==> src/rtl/irq_pending_ctrl_if.sv <==
// Request/grant bundle for irq_pending_ctrl: request and mask lines in, pending flags and granted index out.
// master = the pending controller, slave = the requester/consumer side.
interface irq_pending_ctrl_if #(
  parameter int N = 8,
  parameter int W = 3
);
  logic [N-1:0] req;
  logic [N-1:0] mask;
  logic [N-1:0] pend;
  logic [W-1:0] idx;
  logic         valid;
  logic         ready;

  modport master (
    input  req, mask, ready,
    output pend, idx, valid
  );

  modport slave (
    output req, mask, ready,
    input  pend, idx, valid
  );
endinterface

==> src/rtl/irq_pending_ctrl.sv <==
// Pending-request collector with masked fixed-priority selection (bit N-1 highest); optional IRQ_EDGE_DETECT_EN sets on rising edges.
// Latency: req -> pend 1 cycle, req -> valid 2 cycles; at most one grant every 2 cycles.
// Backpressure: the granted idx stays frozen while ready=0; valid only drops on transfer or reset.
module irq_pending_ctrl #(
  parameter int N = 8,
  parameter int W = 3
) (
  input logic              clk,
  input logic              rst_n,
  irq_pending_ctrl_if.master irq
);

  localparam logic [0:0] ST_IDLE    = 1'b0;
  localparam logic [0:0] ST_PRESENT = 1'b1;

  logic [0:0]   state_q;
  logic [N-1:0] pend_q;
  logic [W-1:0] idx_q;
  logic [N-1:0] set;
  logic [N-1:0] clr;
  logic [N-1:0] elig;
  logic [W-1:0] sel;
  logic         xfer;

`ifdef IRQ_EDGE_DETECT_EN
  logic [N-1:0] req_q;

  always_ff @(posedge clk) begin
    if (!rst_n) req_q <= '0;
    else        req_q <= irq.req;
  end

  assign set = irq.req & ~req_q;
`else
  assign set = irq.req;
`endif

  assign xfer = (state_q == ST_PRESENT) && irq.ready;
  assign elig = pend_q & irq.mask;

  always_comb begin
    clr = '0;
    if (xfer) clr[idx_q] = 1'b1;
  end

  // Ascending scan so the highest eligible line is the last one written.
  always_comb begin
    sel = '0;
    for (int i = 0; i < N; i++) begin
      if (elig[i]) sel = W'(i);
    end
  end

  always_ff @(posedge clk) begin
    if (!rst_n) begin
      pend_q  <= '0;
      idx_q   <= '0;
      state_q <= ST_IDLE;
    end else begin
      pend_q <= (pend_q & ~clr) | set;
      case (state_q)
        ST_IDLE: begin
          if (|elig) begin
            idx_q   <= sel;
            state_q <= ST_PRESENT;
          end
        end
        default: begin
          if (irq.ready) state_q <= ST_IDLE;
        end
      endcase
    end
  end

  assign irq.pend  = pend_q;
  assign irq.idx   = idx_q;
  assign irq.valid = (state_q == ST_PRESENT);

endmodule

==> src/flat_wrapper.sv <==
// flat-port wrapper written by rule: the top's interface ports become plain ports
module irq_pending_ctrl_flat 
#(
  parameter int N = 8,
  parameter int W = 3
)
  (clk, rst_n, irq_req, irq_mask, irq_ready, irq_pend, irq_idx, irq_valid);
  irq_pending_ctrl_if #(.N(N), .W(W)) irq_i ();
  input logic clk;
  input logic rst_n;
  input wire logic [$bits(irq_i.req)-1:0] irq_req;
  input wire logic [$bits(irq_i.mask)-1:0] irq_mask;
  input wire logic [$bits(irq_i.ready)-1:0] irq_ready;
  output wire logic [$bits(irq_i.pend)-1:0] irq_pend;
  output wire logic [$bits(irq_i.idx)-1:0] irq_idx;
  output wire logic [$bits(irq_i.valid)-1:0] irq_valid;
  assign irq_i.req = irq_req;
  assign irq_i.mask = irq_mask;
  assign irq_i.ready = irq_ready;
  assign irq_pend = irq_i.pend;
  assign irq_idx = irq_i.idx;
  assign irq_valid = irq_i.valid;
  irq_pending_ctrl #(.N(N), .W(W)) u_core (.clk(clk), .rst_n(rst_n), .irq(irq_i));
endmodule
==> config.mk <==
export PLATFORM = asap7
export DESIGN_NAME = irq_pending_ctrl_flat
export DESIGN_NICKNAME = d
export VERILOG_FILES = /design/src/rtl/irq_pending_ctrl_if.sv /design/src/rtl/irq_pending_ctrl.sv /design/src/flat_wrapper.sv
export SDC_FILE = /design/constraint.sdc
export NUM_CORES = 1
export LEC_CHECK = 0
export BUFFER_PORTS_ARGS = -buffer_cell BUFx4_ASAP7_75t_R
export CAP_MARGIN = 20
export CORE_MARGIN = 1.2
export CORE_UTILIZATION = 30
export CORNER = TC
export DETAILED_ROUTE_END_ITERATION = 10
export HOLD_SLACK_MARGIN = 12.0
export PLACE_DENSITY = 0.57
export SYNTH_ARGS = -nofsm -noshare
export SYNTH_HDL_FRONTEND = slang
export SYNTH_SLANG_ARGS = --single-unit
==> constraint.sdc <==
# times in ps, capacitances in fF
create_clock -name clk -period 520 [get_ports clk]
set_input_delay 26 -clock clk [delete_from_list [all_inputs] [get_ports clk]]
set_output_delay 26 -clock clk [all_outputs]
set_load 2 [all_outputs]
==> results of run 1 <==
[synthesized netlist by cell type, drive strengths merged]
library cell / n / area share
INV: 15 / 0.094
DFFHQN: 12 / 0.38
AO21: 8 / 0.077
OA21: 8 / 0.090
AND2: 5 / 0.048
AND3: 5 / 0.048
OR3: 5 / 0.048
AO22: 4 / 0.061
NOR2: 4 / 0.038
NAND2: 3 / 0.029
OA211: 3 / 0.038
AO32: 2 / 0.026
BUF: 1 / 0.0080
OR4: 1 / 0.011
[how the worst max path moves through the flow]
stage | to | cells after the start | slack (ps) | start
after floorplan | u_core.irq.idx[0] | 5 | 300 | u_core.irq.pend[4]
after global placement | u_core.irq.idx[0] | 5 | 298 | u_core.irq.pend[4]
after detailed placement | u_core.irq.idx[0] | 5 | 295 | u_core.irq.pend[4]
after CTS | u_core.irq.idx[1] | 5 | 297 | u_core.irq.pend[4]
after global routing | u_core.irq.idx[0] | 5 | 291 | u_core.irq.pend[2]
final | u_core.irq.idx[0] | 5 | 298 | u_core.irq.pend[4]
[metrics by stage]
step            util  cells  cell area, µm²  power, mW
6_report       0.493    151            13.8     0.0710
2_1_floorplan      -     76            9.11     0.0471
4_1_cts        0.480    146            13.4     0.0712
3_5_place_dp   0.472    143            13.2     0.0569
3_3_place_gp   0.472    143            13.2     0.0568
5_1_grt        0.493    151            13.8     0.0740
[layout make-up]
cell class | count | area share
well taps | 38 | 0.0803
repair buffers | 35 | 0.248
inverters | 15 | 0.0624
flip-flops and latches | 12 | 0.254
clock buffers | 3 | 0.0159
multi-input cells | 48 | 0.339
[cells by family (layout without fill, tap and decap cells)]
group | after synthesis | in the layout | synth area share
and+or+nand+nor | 23 | 23 | 0.222
buffers and inverters | 16 | 53 | 0.102
DFF | 12 | 12 | 0.384
AOI/OAI and AO/OA | 25 | 25 | 0.291
[what timing repair did]
action / 4_1_cts / 5_1_grt
resized for setup: 0 / 0
hold buffers: 0 / 5
endpoints found under the hold margin: 0 / 5
setup endpoints to repair: 0 / 0
[worst max-delay path: stages (launching register included)]
cell	delay (ps)
DFFHQNx1	70
INVx4	10
AO22x1	32
OR4x1	47
NAND2x1	22
OA211x2	31
[layout by cell type, fill, tap and decap left out]
cell       n
OA211x2    3
INVx1      6
AO21x1     8
OR3x1      5
DFFHQNx1  12
INVx3      1
INVx4      2
NOR2x1     4
AO22x1     2
BUFx4     30
INVx2      6
AND2x2     5
OR4x1      1
BUFx2      8
AO32x1     2
AO22x2     2
NAND2x1    3
OA21x2     8
AND3x1     5
[state kept, by name, indices dropped and copies added, names as in the netlist]
signal / flops
u_core.irq.idx: 3
u_core.irq.pend: 8
u_core.irq.valid: 1
[routing by layer]
layer,GRT usage,vias up
M1,-,334
M2,0.104,387
M3,0.0755,48
M4,0.0307,13
M5,0.0266,0
M6,0,0
M7,0,-
[power breakdown]
part	switching [mW]	leakage, nW	internal, mW
Combinational	0.00948	8.75	0.0140
Sequential	0.00278	2.74	0.0300
Clock	0.00874	0.205	0.00597
Total	0.0210	11.7	0.0500
==> impl_metrics.ini, run 1 <==
[routing]
drt_iter0_drc = 14
drt-m2-wl_um = 96
vias = 782
highest_layer = M5
first_pass_iters = 2
via_per_inst = 5.18
dr_wl_m4_um = 28
dr_wl_m3_um = 87
drc_errors = 0
drtAntennaViolNets = 0
post_drt_wl_per_cell_um = 1.48
wl_um = 224

[critical_path]
r2r_start = u_core.irq.pend[4]
rr_endpoint = u_core.irq.idx[0]
critPathKind = reg2reg
path_max_fanout = 4
endpoint_kind = flip-flop
cp.arrival_ps = 254
critPathLaunchType = flip-flop
r2r_slack_ps = 298
cp.required_ps = 552
ff2ff_path_depth = 5

[floorplan]
die-area_um2 = 62.6
core_area_um2 = 28.0
num_rows = 19
die_y_um = 7.91
start_util = 0.326
fp.dieW_um = 7.91
io-pin-count = 31

[clocking]
cts_root_buf = BUFx2
htreeDepth = 1
cts_tree = done
cts.path.max_buffers = 2
clkSlewWorstSetupHoldPaths_ps = 22
clk_latency_ps = 41
cts.sinks = 12
numCtsBuffers = 3
post_cts.repair.setup_buffers = 0

[placement]
dpl.hpwl_um = 179
place_ws_ps = 295
port_buffers = 30
gp_congestion = 0.458

[synthesis]
syn_nets = 95
synth-seq-cells = 12
yosys_warnings = 1
synth_area_um2 = 9.11
ys_seq_area_frac = 0.384
syn_avg_cell_area_um2 = 0.120
syn_inst = 76
synth_cell_types = 18

[grt]
grt_first_pass_wirelength_um = 353
grt_pass1_vias = 764
grt_max_degree = 14
gr-total-overflow = 0
grt.total_usage = 0.0475

[final_layout]
syn2layout_area_growth_pct = 51.4
multi_input_area_um2 = 4.68
drive_above_1_share = 0.575
final-seq-area_um2 = 3.50
nets = 134
fill_cells = 182
diodes = 0

[hold_path]
holdPathEnd = u_core.irq.pend[1]
hp-class = in2reg
min_from = rst_n
hold_depth = 2

[sta]
skew_ps = 2.16
finalSetupViolCount = 0
rsz0062_at_grt = false
tightest_slew_ps = 55.8
hold_ws_ps = 19.6
final.setup.tns_ps = 0
relSlewSlack = 0.826
period_share = 0.428
setup_slack_ps = 298
max_freq_ghz = 4.50
report.final.slew_viol_count = 0
hold_viol = 0
fin_crit_ps = 222

[status]
status = completed

[pwr]
power.density_nw_per_um2 = 5150
p_leak_nw = 11.7
vdd_drop_max_mv = 1.75

[job]
maxCapViolCount = 0
Power figures use the tool's default switching activity.
==> run 2: changes to the inputs <==
==> constraint.sdc (replaced) <==
# times in ps, capacitances in fF
create_clock -name clk -period 231 [get_ports clk]
set_input_delay 11.55 -clock clk [delete_from_list [all_inputs] [get_ports clk]]
set_output_delay 11.55 -clock clk [all_outputs]
set_load 2 [all_outputs]
==> run 2 against run 1 <==
Effect of this change:
- clock-buffer cell count unchanged
- cell count up 6.6%
- design area up 5.4%
- sequential power up 120%
- non-clock buffer count up 10
- first-iteration DRC count down 29%
- hold slack better by 1.9 ps
==> impl_metrics.ini, run 2 (same netlist as run 1, synthesis figures left out) <==
[sta]
hold_ws_ps = 21.5
finalSetupViolCount = 0
rsz0062_at_grt = false
relSlewSlack = 0.844
final.setup.tns_ps = 0
skew_ps = 2.63
max_freq_ghz = 4.57
fin_crit_ps = 219
hold_viol = 0
period_share = 0.948
tightest_slew_ps = 50.0
report.final.slew_viol_count = 0

[grt]
gr-total-overflow = 0
grt.total_usage = 0.0481
grt_first_pass_wirelength_um = 369
grt_pass1_vias = 829
grt_max_degree = 14

[routing]
drtAntennaViolNets = 0
post_drt_wl_per_cell_um = 1.39
dr_wl_m3_um = 86
drc_errors = 0
via_per_inst = 5.07
drt-m2-wl_um = 94
vias = 817
dr_wl_m4_um = 31
wl_um = 224
first_pass_iters = 2
drt_iter0_drc = 10

[critical_path]
cp.arrival_ps = 257
path_max_fanout = 4
endpoint_kind = flip-flop
critPathKind = reg2reg
critical-path-max-stage-delay_ps = 70
cp.required_ps = 269
path_cells = INVx4 > AO22x1 > OR4x1 > AO21x1 > OA211x2
crit_slowest_cell = DFFHQNx1
critPathLaunchType = flip-flop

[floorplan]
io-pin-count = 31
die_y_um = 7.91
fp.dieW_um = 7.91
die-area_um2 = 62.6
num_rows = 19
start_util = 0.326
core_area_um2 = 28.0

[final_layout]
multi_input_area_um2 = 4.68
nets = 144
largest_reg_flops = 8
mostFrequentLayoutCells = BUFx4 (30), BUFx2 (17), DFFHQNx1 (12)
final_cell_count_no_fill = 161
final-seq-area_um2 = 3.50
syn2layout_area_growth_pct = 59.5
drive_above_1_share = 0.610
diodes = 0
mostFrequentLayoutCell = BUFx4
fill_cells = 181

[clocking]
post_cts.repair.setup_buffers = 0
cts.path.max_buffers = 2
htreeDepth = 1
cts_root_buf = BUFx2
cts.sinks = 12
clkSlewWorstSetupHoldPaths_ps = 22
cts_tree = done
clk_latency_ps = 40
numCtsBuffers = 3

[placement]
gp_congestion = 0.459
dpl.hpwl_um = 179
port_buffers = 30
dp.cells = 144

[pwr]
totalPowerFinal_mw = 0.163
power.density_nw_per_um2 = 11200
p_leak_nw = 12.5
vdd_drop_max_mv = 4.10

[hold_path]
hp-class = in2reg

[job]
maxCapViolCount = 0

[status]
status = completed
==> run 2: changes by cell type in the layout (fill, tap and decap cells not counted), sizes merged <==
| cell | change |
|---|---|
| BUF | +10 |
==> run 2: timing repair <==
item,CTS,global route
resized for setup,0,0
hold endpoints to repair,8,1
hold buffers,13,1
==> run 2: metal layers <==
| metal | GRT usage | share of wire | vias to the layer above |
|---|---|---|---|
| M3 | 0.0839 | 0.38 | 47 |
| M7 | 0 | 0 | - |
| M6 | 0 | 0 | 0 |
| M2 | 0.0995 | 0.42 | 402 |
| M4 | 0.0348 | 0.14 | 14 |
| M5 | 0.0203 | 0.049 | 0 |
| M1 | - | - | 354 |
==> run 2: worst max-delay path, delay by kind of cell (launching register included) <==
kind / cells / cell delay (ps)
AOI/OAI and AO/OA: 3 / 90
DFF: 1 / 70
and+or+nand+nor: 1 / 46
buffers and inverters: 1 / 10
==> run 2: cell type report <==
type	count	area share
inverters	15	0.0592
well taps	38	0.0762
multi-input cells	48	0.322
flip-flops and latches	12	0.241
clock buffers	3	0.0150
repair buffers	45	0.287
==> run 2: worst paths after layout <==
check | start | end | slack, ps | cells past startpoint
setup / recovery | u_core.irq.pend[4] | u_core.irq.idx[0] | 12 | 5
hold / removal | irq_ready | u_core.irq.valid | 22 | 4
setup reg to reg | u_core.irq.pend[4] | u_core.irq.idx[0] | 12 | 5
hold reg to reg | u_core.irq.valid | u_core.irq.valid | 80 | 2
==> run 2: power by group <==
group          leakage [nW]  internal (mW)  switching [mW]
Combinational          9.51         0.0346          0.0229
Sequential             2.74         0.0676         0.00564
Clock                 0.205         0.0134          0.0192
==> run 2: metrics by stage <==
| step | setup slack, ps | utilization | instance area, µm² |
|---|---|---|---|
| final | 12.0 | 0.520 | 14.5 |
| after global routing | 4.18 | 0.520 | 14.5 |
| after CTS | 11.2 | 0.517 | 14.5 |
| after detailed placement | 7.95 | 0.475 | 13.3 |
| after global placement | 11.1 | 0.475 | 13.3 |
| after floorplan | 11.4 | - | 9.11 |
==> run 3: changes to the inputs <==
--- a/config.mk
+++ b/config.mk
@@ -10,6 +10,7 @@
 export CORE_MARGIN = 1.2
 export CORE_UTILIZATION = 30
 export CORNER = TC
+export CTS_BUF_LIST = BUFx4_ASAP7_75t_R BUFx8_ASAP7_75t_R BUFx16f_ASAP7_75t_R
 export DETAILED_ROUTE_END_ITERATION = 10
 export HOLD_SLACK_MARGIN = 12.0
 export PLACE_DENSITY = 0.57
==> run 3 against run 2 <==
Effect of this change:
- critical path depth unchanged
- sequential share of layout area down 0.73 points
- cell count up 3.1%
- via count up 2.1%
- worst setup slack better by 0.61 ps
- combinational power up 2%
- sequential cell count unchanged
- power up 7.1%
- clock skew down 0.92 ps
- highest routed layer unchanged
==> impl_metrics.ini, run 3 (same netlist as run 1, synthesis figures left out) <==
[sta]
report.final.slew_viol_count = 0
skew_ps = 1.70
tightest_slew_ps = 50.0
relSlewSlack = 0.844
rsz0062_at_grt = false
period_share = 0.945
hold_viol = 0
fin_crit_ps = 218
setup_slack_ps = 12.6
max_freq_ghz = 4.58
finalSetupViolCount = 0
final.setup.tns_ps = 0

[grt]
gr-total-overflow = 0
grt.total_usage = 0.0486
gr-usage-m3 = 0.0859
grt_first_pass_wirelength_um = 374
grt_max_degree = 14
top_usage_layer = M2
m2_usage = 0.0996
grt_util_m4 = 0.0348
grt_pass1_vias = 845

[placement]
place_area_um2 = 13.3
gp_congestion = 0.459
place_ws_ps = 7.95
dpl.hpwl_um = 179
port_buffers = 30
dp.cells = 144

[final_layout]
largest_reg_flops = 8
mostFrequentLayoutCells = BUFx4 (33), BUFx2 (19), DFFHQNx1 (12)
mostFrequentLayoutCell = BUFx4
final_cell_area_um2 = 15.0
diodes = 0
nets = 149
drive_above_1_share = 0.625
syn2layout_area_growth_pct = 64.5
fin_util = 0.536
final_cell_count_no_fill = 166
fill_cells = 179

[routing]
drtAntennaViolNets = 0
vias = 834
drc_errors = 0
first_pass_iters = 2
via_per_inst = 5.02
drt_iter0_drc = 5
wl_um = 230
post_drt_wl_per_cell_um = 1.39

[hold_path]
hp-class = in2reg
min_from = irq_ready

[critical_path]
r2r_start = u_core.irq.pend[4]
cp.required_ps = 276
crit_slowest_cell = DFFHQNx1
endpoint_kind = flip-flop
path_max_fanout = 4
critical-path-max-stage-delay_ps = 68
critPathLaunchType = flip-flop
critPathKind = reg2reg
cp.arrival_ps = 263
cp-startpoint = u_core.irq.pend[4]
path_cells = INVx4 > AO22x1 > OR4x1 > AO21x1 > OA211x2

[floorplan]
io-pin-count = 31
start_util = 0.326
num_rows = 19
fp.dieW_um = 7.91
die_y_um = 7.91
die-area_um2 = 62.6
core_area_um2 = 28.0

[clocking]
clk_latency_ps = 48
cts.sinks = 12
cts-resized-gates = 0
cts_root_buf = BUFx4
htreeDepth = 1
numCtsBuffers = 3
cts.path.max_buffers = 2
clkSlewWorstSetupHoldPaths_ps = 16
cts_tree = done

[pwr]
power.density_nw_per_um2 = 11700
vdd_drop_max_mv = 4.27
p_leak_nw = 13.0

[status]
status = completed

[job]
maxCapViolCount = 0
## run 3: metal layers
layer / wire (µm) / part of all wire
M2: 97 / 0.42
M3: 91 / 0.40
M4: 29 / 0.13
M5: 11 / 0.048
M6: 0 / 0
M7: 0 / 0
## run 3: area by class of cell
cell class / count / area, µm² / area share
Clock buffer: 3 / 0.306 / 0.0204
Inverter: 15 / 0.860 / 0.0574
Multi-Input combinational cell: 48 / 4.68 / 0.312
Sequential cell: 12 / 3.50 / 0.233
Tap cell: 38 / 1.11 / 0.0739
Timing Repair Buffer: 50 / 4.53 / 0.303
## run 3: worst paths after layout
kind | endpoint | slack (ps) | depth (start not counted)
setup / recovery | u_core.irq.idx[1] | 13 | 5
hold / removal | u_core.irq.valid | 16 | 4
setup reg to reg | u_core.irq.idx[1] | 13 | 5
hold reg to reg | u_core.irq.valid | 81 | 2
## run 3: stage by stage
stage | hold WS [ps] | power (mW)
floorplan | 22.4 | 0.106
global placement | 46.5 | 0.129
detailed placement | 46.6 | 0.129
CTS | 15.5 | 0.177
global route | 15.4 | 0.182
finish | 15.9 | 0.175
## run 3: timing repair
action,4_1_cts,5_1_grt
endpoints found under the hold margin,8,0
setup buffers,0,0
hold buffers,19,0
## run 3: worst max-delay path: cells and delay by family (launching register included)
| family | cells | cell delay, ps |
|---|---|---|
| simple gates | 1 | 46 |
| compound gates | 3 | 90 |
| buf+inv | 1 | 10 |
| flops | 1 | 68 |
## run 3: where the power goes
group / internal [mW] / leakage (nW) / total, mW / switching [mW]
Combinational: 0.0357 / 9.85 / 0.0589 / 0.0232
Sequential: 0.0679 / 2.74 / 0.0736 / 0.00564
Clock: 0.0234 / 0.358 / 0.0425 / 0.0191
Total: 0.127 / 13.0 / 0.175 / 0.0479
